### src/rtl/seq_match_sched_pkg.sv
// rtl/seq_match_sched_pkg.sv - shared types and constants for seq_match_sched
// Contents: scheduler FSM state enum, default idle-timeout and timer width,
// reset value of the latched match pattern.
package seq_match_sched_pkg;

  typedef enum logic [1:0] {
    IDLE = 2'd0,
    RUN  = 2'd1,
    DONE = 2'd2
  } sched_state_t;

  localparam int TIMEOUT_DEF = 64;
  // Minimum idle-timer width; the top widens it if its TIMEOUT needs more.
  localparam int TIMEOUT_W = $clog2(TIMEOUT_DEF + 1);

  localparam logic [3:0] DEF_PATTERN = 4'b0110;

endpackage

### src/rtl/seq_match_sched_pat_matcher.sv
// rtl/seq_match_sched_pat_matcher.sv - serial masked pattern matcher with saturating count
// Ports:
//   clk, rst_n            clock, synchronous active-low reset
//   clr                   start of frame: latch cfg, clear window/fill/match/count
//   cfg_pattern, cfg_mask pattern (MSB = oldest bit) and compare mask, sampled on clr
//   bit_valid, bit_in     serial bit and its qualifier
//   hit                   combinational match for the current bit
//   match                 hit registered (one-cycle pulse)
//   cnt                   saturating matches since clr
module pat_matcher
  import seq_match_sched_pkg::*;
#(
  parameter int PAT_W = 4,
  parameter int CNT_W = 8
) (
  input  logic             clk,
  input  logic             rst_n,
  input  logic             clr,
  input  logic [PAT_W-1:0] cfg_pattern,
  input  logic [PAT_W-1:0] cfg_mask,
  input  logic             bit_valid,
  input  logic             bit_in,
  output logic             hit,
  output logic             match,
  output logic [CNT_W-1:0] cnt
);

  localparam int FILL_W = $clog2(PAT_W + 1);

  logic [PAT_W-1:0]  pattern_q;
  logic [PAT_W-1:0]  mask_q;
  logic [PAT_W-2:0]  window;
  logic [FILL_W-1:0] fill;
  logic [PAT_W-1:0]  cand;

  // The incoming bit completes the window in the same cycle, so a match on
  // the last bit of a frame is seen before the frame closes.
  assign cand = {window, bit_in};
  assign hit  = bit_valid
             && ((cand & mask_q) == (pattern_q & mask_q))
             && (fill >= FILL_W'(PAT_W - 1));

  always_ff @(posedge clk) begin
    if (!rst_n) begin
      pattern_q <= PAT_W'(DEF_PATTERN);
      mask_q    <= '0;
      window    <= '0;
      fill      <= '0;
      match     <= 1'b0;
      cnt       <= '0;
    end else if (clr) begin
      pattern_q <= cfg_pattern;
      mask_q    <= cfg_mask;
      window    <= '0;
      fill      <= '0;
      match     <= 1'b0;
      cnt       <= '0;
    end else begin
      match <= hit;
      if (bit_valid) begin
        window <= cand[PAT_W-2:0];
        if (fill != FILL_W'(PAT_W)) fill <= fill + 1'b1;
      end
      if (hit && (cnt != '1)) cnt <= cnt + 1'b1;
    end
  end

endmodule

### src/rtl/seq_match_sched.sv
// rtl/seq_match_sched.sv - round-robin scheduler sharing one pattern matcher among N serial channels
// Ports:
//   clk, rst_n                      clock, synchronous active-low reset
//   req[N]                          per-channel frame request (level)
//   din/din_valid/din_last[N]       per-channel serial bit, qualifier, last marker
//   cfg_pattern, cfg_mask           matcher config, latched at grant
//   grant[N], busy                  one-hot grant, engine in use
//   match, match_ch                 per-bit match pulse and its channel
//   frame_done, frame_err,
//   frame_ch, frame_cnt             end-of-frame pulse, timeout flag, channel, match count
module seq_match_sched
  import seq_match_sched_pkg::*;
#(
  parameter int N       = 4,
  parameter int PAT_W   = 4,
  parameter int CNT_W   = 8,
  parameter int TIMEOUT = TIMEOUT_DEF,
  parameter int CH_W    = $clog2(N)
) (
  input  logic             clk,
  input  logic             rst_n,
  input  logic [N-1:0]     req,
  input  logic [N-1:0]     din,
  input  logic [N-1:0]     din_valid,
  input  logic [N-1:0]     din_last,
  input  logic [PAT_W-1:0] cfg_pattern,
  input  logic [PAT_W-1:0] cfg_mask,
  output logic [N-1:0]     grant,
  output logic             busy,
  output logic             match,
  output logic [CH_W-1:0]  match_ch,
  output logic             frame_done,
  output logic             frame_err,
  output logic [CH_W-1:0]  frame_ch,
  output logic [CNT_W-1:0] frame_cnt
);

  localparam int TMR_W = ($clog2(TIMEOUT + 1) > TIMEOUT_W) ? $clog2(TIMEOUT + 1) : TIMEOUT_W;

  sched_state_t    state;
  logic [CH_W-1:0] ptr;
  logic [CH_W-1:0] gidx;
  logic [TMR_W-1:0] timer;
  logic [CH_W-1:0] pick;
  logic [CH_W-1:0] cand_ch;
  logic            pick_found;
  logic            start;
  logic            cur_valid;
  logic            cur_bit;
  logic            cur_last;
  logic            hit;

  // First requester after the last granted channel, wrapping; the channel
  // just served is examined last, which gives the fairness guarantee.
  always_comb begin
    pick_found = 1'b0;
    pick       = '0;
    cand_ch    = '0;
    for (int i = 1; i <= N; i++) begin
      cand_ch = CH_W'((int'(ptr) + i) % N);
      if (!pick_found && req[cand_ch]) begin
        pick_found = 1'b1;
        pick       = cand_ch;
      end
    end
  end

  assign start     = (state == IDLE) && pick_found;
  assign cur_valid = (state == RUN) && din_valid[gidx];
  assign cur_bit   = din[gidx];
  assign cur_last  = din_last[gidx];

  pat_matcher #(
    .PAT_W (PAT_W),
    .CNT_W (CNT_W)
  ) u_matcher (
    .clk         (clk),
    .rst_n       (rst_n),
    .clr         (start),
    .cfg_pattern (cfg_pattern),
    .cfg_mask    (cfg_mask),
    .bit_valid   (cur_valid),
    .bit_in      (cur_bit),
    .hit         (hit),
    .match       (match),
    .cnt         (frame_cnt)
  );

  always_ff @(posedge clk) begin
    if (!rst_n) begin
      state      <= IDLE;
      ptr        <= CH_W'(N - 1);
      gidx       <= '0;
      timer      <= '0;
      grant      <= '0;
      busy       <= 1'b0;
      match_ch   <= '0;
      frame_done <= 1'b0;
      frame_err  <= 1'b0;
      frame_ch   <= '0;
    end else begin
      match_ch   <= hit ? gidx : '0;
      frame_done <= 1'b0;
      frame_err  <= 1'b0;
      frame_ch   <= '0;
      case (state)
        IDLE: begin
          if (pick_found) begin
            ptr   <= pick;
            gidx  <= pick;
            grant <= N'(1) << pick;
            busy  <= 1'b1;
            timer <= '0;
            state <= RUN;
          end
        end
        RUN: begin
          if (cur_valid) begin
            timer <= '0;
            if (cur_last) begin
              grant      <= '0;
              frame_done <= 1'b1;
              frame_ch   <= gidx;
              state      <= DONE;
            end
          end else if (timer == TMR_W'(TIMEOUT - 1)) begin
            grant      <= '0;
            frame_done <= 1'b1;
            frame_err  <= 1'b1;
            frame_ch   <= gidx;
            state      <= DONE;
          end else begin
            timer <= timer + 1'b1;
          end
        end
        DONE: begin
          busy  <= 1'b0;
          state <= IDLE;
        end
        default: state <= IDLE;
      endcase
    end
  end

endmodule
### config.mk
export PLATFORM = asap7
export DESIGN_NAME = seq_match_sched
export DESIGN_NICKNAME = d
export VERILOG_FILES = /design/src/rtl/seq_match_sched_pkg.sv /design/src/rtl/seq_match_sched_pat_matcher.sv /design/src/rtl/seq_match_sched.sv
export SDC_FILE = /design/constraint.sdc
export NUM_CORES = 1
export LEC_CHECK = 0
export ABC_AREA = 1
export ABC_CLOCK_PERIOD_IN_PS = 1000
export BUFFER_PORTS_ARGS = -buffer_cell BUFx2_ASAP7_75t_R
export CORE_MARGIN = 1
export CORE_UTILIZATION = 25
export CORNER = TC
export CTS_CLUSTER_DIAMETER = 15
export DETAILED_ROUTE_END_ITERATION = 6
export SLEW_MARGIN = 20
export SYNTH_ARGS = -nofsm -noshare
export SYNTH_HDL_FRONTEND = slang
export SYNTH_HIERARCHICAL = 1
export SYNTH_MINIMUM_KEEP_SIZE = 0
export SYNTH_SLANG_ARGS = --single-unit
### constraint.sdc
# times in ps, capacitances in fF
create_clock -name clk -period 1000 [get_ports clk]
set_input_delay 200 -clock clk [delete_from_list [all_inputs] [get_ports clk]]
set_output_delay 200 -clock clk [all_outputs]
set_load 2 [all_outputs]
==> metrics.cfg, run 1 <==
[run_status]
status=completed

[global_routing]
grt_pass1_wl_um=1270
grt_max_degree=18
grt_usage_pct=4.21
gr-total-overflow=0
first_global_vias=2972

[worst_setup_path]
crit_arrival_ps=522
crit_buf_inv=2
startpoint_type=input port
cpMostUsedCell=NAND2x1
crit_type=in2reg
crit_family=simple AND/OR/NAND/NOR gates
critical_path.slowest_cell=AND3x1
worstPathMaxFanout=14
critPathMaxStageDelay_ps=74
worstPathRequired_ps=1055
path_cells=BUFx2 -> NAND2x1 -> NAND2x1 -> NOR2x1 -> NAND2x1 -> AND3x1 -> NOR2x1 -> INVx3 -> AOI21x1 -> OA21x2
endpoint_kind=flip-flop

[placement]
hpwl_um=631
portBuffers=45
place_congestion=0.557
dpl-instance-area_um2=48.9

[detailed_routing]
vias_per_cell=5.70
ant_nets=0
first_pass_iters=3
drt_wl_total_um=759
detail_route.wl_per_cell_um=1.53
drt_iter0_markers=23
drc_errors=0
vias=2828

[synthesis]
syn_inst=356
yosysMostFrequentCell=NAND2x1
synth-seq-area-share_pct=31.3
ys_ff_latch=47
ys_async_sr_fraction_pct=0
synth_area_um2=43.8
synth_flop_cell=DFFHQNx1
synth_top_area_cell=DFFHQNx1
syn_area_per_cell_um2=0.123
yosys_warnings=33
ys_types=29
synthTopCellsByCount=65 x NAND2x1, 47 x DFFHQNx1, 47 x INVx1, 28 x NOR2x1, 24 x AOI21x1
syn_nets=382
synth_area_leaders=DFFHQNx1 31%, NAND2x1 13%, AOI21x1 6.4%
synth_top_cell_area_share_pct=31.3

[timing]
maxSlewViolCount=0
fin_skew_ps=2.73
fin_tns_setup_ps=0
setup_viol_count_final=0
grt_setup_unrepaired=no
hold_violations=0
tightest_slew_ps=162
fin_crit_sh_pct=46.7
clock.fmax_mhz=2140
timing.slew.headroom_pct=49.4
finalCriticalPeriod_ps=467

[clock_tree]
cts_resized=0
cts_tree=built
cts_buffer_depth=2
cts_setup_buffers=0
cts_root_buf=BUFx4
cts_sinks=47
cts.clk_slew.worst_paths_ps=25
htree_levels=2
cts_buffers=5
hold_buffers=0
insertion_delay_ps=57

[power_and_ir_drop]
power_density_nw_per_um2=5300
switching_share_pct=46.0
peakVddDrop_v=0.000973
pwr-share-seq_pct=34.3
power.share.combinational_pct=53.4
clkPwrFrac_pct=12.3
p_int_mw=0.142
p_leak_nw=40.2
power.switching_mw=0.121

[cells_and_area]
stdcell_area_um2=49.7
multi_input_area_um2=26.1
nets=425
drive_gt1_share_pct=32.3
syn_to_final_growth_pct=13.4
antenna_cells=0
ff_latch_area_um2=13.7
fill_cells=800

[floorplan]
start_util_pct=25.7
core-area_um2=171
die-width_um=15.2
io_pins=46
dieArea_um2=232
die_y_um=15.2
num_rows=48

[job]
maxCapViolations=0

[hold_path]
hold_class=reg2reg

-- registers in the layout (all words and copies together), names as in the netlist --
register and cells:
u_matcher/mask_q 4, busy 1, timer 7, gidx 2, u_matcher/pattern_q 4, frame_done 1
u_matcher/window 3, u_matcher/match 1, match_ch 2, state 2, frame_ch 2, frame_err 1
ptr 2, grant 4, u_matcher/fill 3, u_matcher/cnt 8
-- final timing paths --
| check | start | cells after the start | end | slack [ps] |
|---|---|---|---|---|
| worst max-delay path | req[1] | 10 | u_matcher/fill[2]$_SDFFE_PP0P_ | 533 |
| worst min-delay path | u_matcher/cnt[7]$_SDFFE_PP0P_ | 1 | u_matcher/cnt[7]$_SDFFE_PP0P_ | 57 |
| worst max register to register | ptr[0]$_SDFFE_PN1P_ | 10 | u_matcher/fill[2]$_SDFFE_PP0P_ | 536 |
| worst min register to register | u_matcher/cnt[7]$_SDFFE_PP0P_ | 1 | u_matcher/cnt[7]$_SDFFE_PP0P_ | 57 |
-- per-layer routing --
layer	global-route usage (%)	vias to the layer above	wire length, µm
M7	0	-	0
M6	0	0	0
M5	1.39	0	36
M4	1.75	41	45
M3	9.18	100	392
M2	8.05	1482	286
M1	-	1205	-
-- cells by family (layout without fill, tap and decap cells) --
family | after synthesis | count (layout) | synth area share, %
simple gates | 142 | 142 | 33.2
xor+xnor | 9 | 9 | 3.29
buf+inv | 68 | 112 | 9.21
compound gates | 90 | 90 | 23.1
flops | 47 | 47 | 31.3
-- cells in the final DEF, fill, tap and decap left out --
master | synthesis | final
NAND2x1 | 65 | 65
INVx1 | 47 | 47
DFFHQNx1 | 47 | 47
BUFx2 | 5 | 47
NOR2x1 | 28 | 28
AOI21x1 | 24 | 24
OAI21x1 | 22 | 22
OA21x2 | 22 | 22
AND2x2 | 13 | 13
AO21x1 | 13 | 13
NAND3x1 | 12 | 12
XOR2x2 | 9 | 9
NAND2x2 | 8 | 8
AND3x1 | 7 | 7
INVx2 | 6 | 6
BUFx4 | 0 | 5
AOI211x1 | 4 | 4
NOR2x2 | 4 | 4
OA211x2 | 4 | 4
INVx3 | 3 | 3
NOR3x2 | 2 | 2
INVx4 | 1 | 1
INVx8 | 1 | 1
AND2x4 | 1 | 1
NOR3x1 | 1 | 1
AOI221x1 | 1 | 1
BUFx10 | 0 | 1
OR2x2 | 1 | 1
INVx6 | 1 | 1
-- cell type report --
type / instances / area share, %
clock buffers: 8 / 1.73
inverters: 59 / 5.98
multi-input cells: 241 / 52.5
flip-flops and latches: 47 / 27.6
well taps: 96 / 5.63
repair buffers: 45 / 6.60
-- power groups by stage --
| stage | Sequential, mW | Combinational [mW] | Clock [mW] |
|---|---|---|---|
| global placement | 0.0932 | 0.141 | 0 |
| floorplan | 0.0862 | 0.139 | 0 |
| global route | 0.0914 | 0.149 | 0.0350 |
| detailed placement | 0.0933 | 0.142 | 0 |
| CTS | 0.0906 | 0.142 | 0.0333 |
| finish | 0.0904 | 0.141 | 0.0325 |
-- stage by stage --
| step | util, % | setup WS, ps | power [mW] | hold WS [ps] | cells |
|---|---|---|---|---|---|
| floorplan | - | 546 | 0.225 | 55.3 | 356 |
| global placement | 28.6 | 478 | 0.234 | 56.5 | 488 |
| detailed placement | 28.6 | 471 | 0.235 | 58.2 | 488 |
| CTS | 29.1 | 534 | 0.266 | 58.0 | 496 |
| global route | 29.1 | 515 | 0.275 | 61.0 | 496 |
| finish | 29.1 | 533 | 0.264 | 57.4 | 496 |
(Power assumes the default switching activity.)
==> run 2, diff against run 1 <==
Settings changed: ABC_CLOCK_PERIOD_IN_PS 1000 to 425.
Clock period 1000 ps to 425 ps, I/O delays scaled along.
==> metrics.cfg, run 2 (synthesis gave the netlist of run 1 again) <==
[clock_tree]
insertion_delay_ps=58
cts.clk_slew.worst_paths_ps=27
cts_buffer_depth=2
cts_setup_buffers=0
hold_buffers=0
htree_levels=2
cts_buffers=5
cts_tree=built
cts_root_buf=BUFx4
cts_resized=0
cts_sinks=47

[worst_setup_path]
critPathLaunch=ptr[0]$_SDFFE_PN1P_
crit_arrival_ps=433
r2r_slack_ps=49
startpoint_type=flip-flop
worstPathMaxFanout=10
endpoint_kind=flip-flop
critical_path.slowest_cell=DFFHQNx1
worstPathRequired_ps=481
crit_type=reg2reg
path_cells=BUFx3 -> NAND2x2 -> NAND2x1 -> NOR2x1 -> NAND2x1 -> AND3x1 -> NOR2x1 -> INVx3 -> AOI21x1 -> OA21x2
r2r_start=ptr[0]$_SDFFE_PN1P_
rr_endpoint=u_matcher/fill[2]$_SDFFE_PP0P_
r2r_cells=10
critPathMaxStageDelay_ps=82

[timing]
fin_ws_ps=48.5
fin_skew_ps=3.07
grt_setup_unrepaired=no
clock.fmax_mhz=2660
setup_viol_count_final=0
maxSlewViolCount=0
fin_tns_setup_ps=0
hold_slack_ps=46.4
finalCriticalPeriod_ps=376
hold_violations=0
timing.slew.headroom_pct=59.4
fin_crit_sh_pct=88.6
tightest_slew_ps=130

[power_and_ir_drop]
p_leak_nw=40.5
peakVddDrop_v=0.00265
power_density_nw_per_um2=12500
total_power_mw=0.625

[run_status]
status=completed

[floorplan]
start_util_pct=25.7
die_y_um=15.2
dieArea_um2=232
num_rows=48
io_pins=46
core-area_um2=171
die-width_um=15.2

[hold_path]
min_to=u_matcher/mask_q[1]$_SDFFE_PN0P_
hold_class=in2reg
worstHoldPathCells=2
hold_start=cfg_mask[1]

[detailed_routing]
drt_iter0_markers=37
drc_errors=0
first_pass_iters=3
vias_per_cell=5.69
detail_route.wl_per_cell_um=1.49
drt_wl_total_um=743
vias=2834
ant_nets=0

[cells_and_area]
layout_common_cells=65 x NAND2x1, 47 x INVx1, 47 x DFFHQNx1
regMostFlops=u_matcher/cnt
syn_to_final_growth_pct=13.9
largest_reg_flops=8
antenna_cells=0
drive_gt1_share_pct=32.6
nets=427
fin_util_pct=29.2
largestRegisters=u_matcher/cnt x8, timer x7
mostFrequentLayoutCell=NAND2x1

[global_routing]
gr-total-overflow=0
grt_max_degree=18
first_global_vias=2812
grt_pass1_wl_um=1190
grt_usage_pct=3.96

[placement]
place_congestion=0.559
portBuffers=45
place_ws_ps=51.1
hpwl_um=609

[job]
maxCapViolations=0

## run 2: worst max-delay path by stage
| stage | end | slack [ps] | cells after the start |
|---|---|---|---|
| 5_1_grt | u_matcher/fill[2]$_SDFFE_PP0P_ | 33 | 10 |
| 4_1_cts | u_matcher/fill[2]$_SDFFE_PP0P_ | 49 | 10 |
| 6_report | u_matcher/fill[2]$_SDFFE_PP0P_ | 49 | 10 |
| 3_5_place_dp | u_matcher/fill[2]$_SDFFE_PP0P_ | 51 | 10 |
| 3_3_place_gp | u_matcher/fill[2]$_SDFFE_PP0P_ | 55 | 10 |
| 2_1_floorplan | u_matcher/fill[2]$_SDFFE_PP0P_ | 67 | 12 |
## run 2: final cells by class
type / instances / area, µm²
timing repair buffer: 47 / 3.46
sequential: 47 / 13.7
inverter: 59 / 2.97
tap: 96 / 2.80
fill: 782 / 121
clock inverter: 1 / 0.0729
multi-input combinational: 241 / 26.1
clock buffer: 7 / 0.831
## run 2: critical path: cells and delay by family (launching register included)
family	cells	cell delay [ps]
AND/OR/NAND/NOR	6	173
flip-flops	1	82
buffers and inverters	2	80
AO/OA/AOI/OAI	2	35
## run 2: power by group
group / total, mW / internal, mW / leakage (nW) / switching, mW
registers: 0.208 / 0.179 / 10.4 / 0.0288
clock network: 0.0799 / 0.0365 / 1.12 / 0.0434
logic: 0.337 / 0.122 / 29.0 / 0.215
## run 2: stage by stage
| step | cell area (µm²) | std cells |
|---|---|---|
| floorplan | 43.8 | 356 |
| global placement | 49.0 | 490 |
| detailed placement | 49.0 | 490 |
| CTS | 49.9 | 498 |
| global route | 49.9 | 498 |
| finish | 49.9 | 498 |
## run 2: metal layers
metal | track usage [%] | part of all wire, % | wire, µm
M7 | 0 | 0 | 0
M6 | 0 | 0 | 0
M2 | 8.22 | 40 | 294
M3 | 7.98 | 48 | 359
M4 | 1.56 | 5.7 | 42
M5 | 1.55 | 6.3 | 47
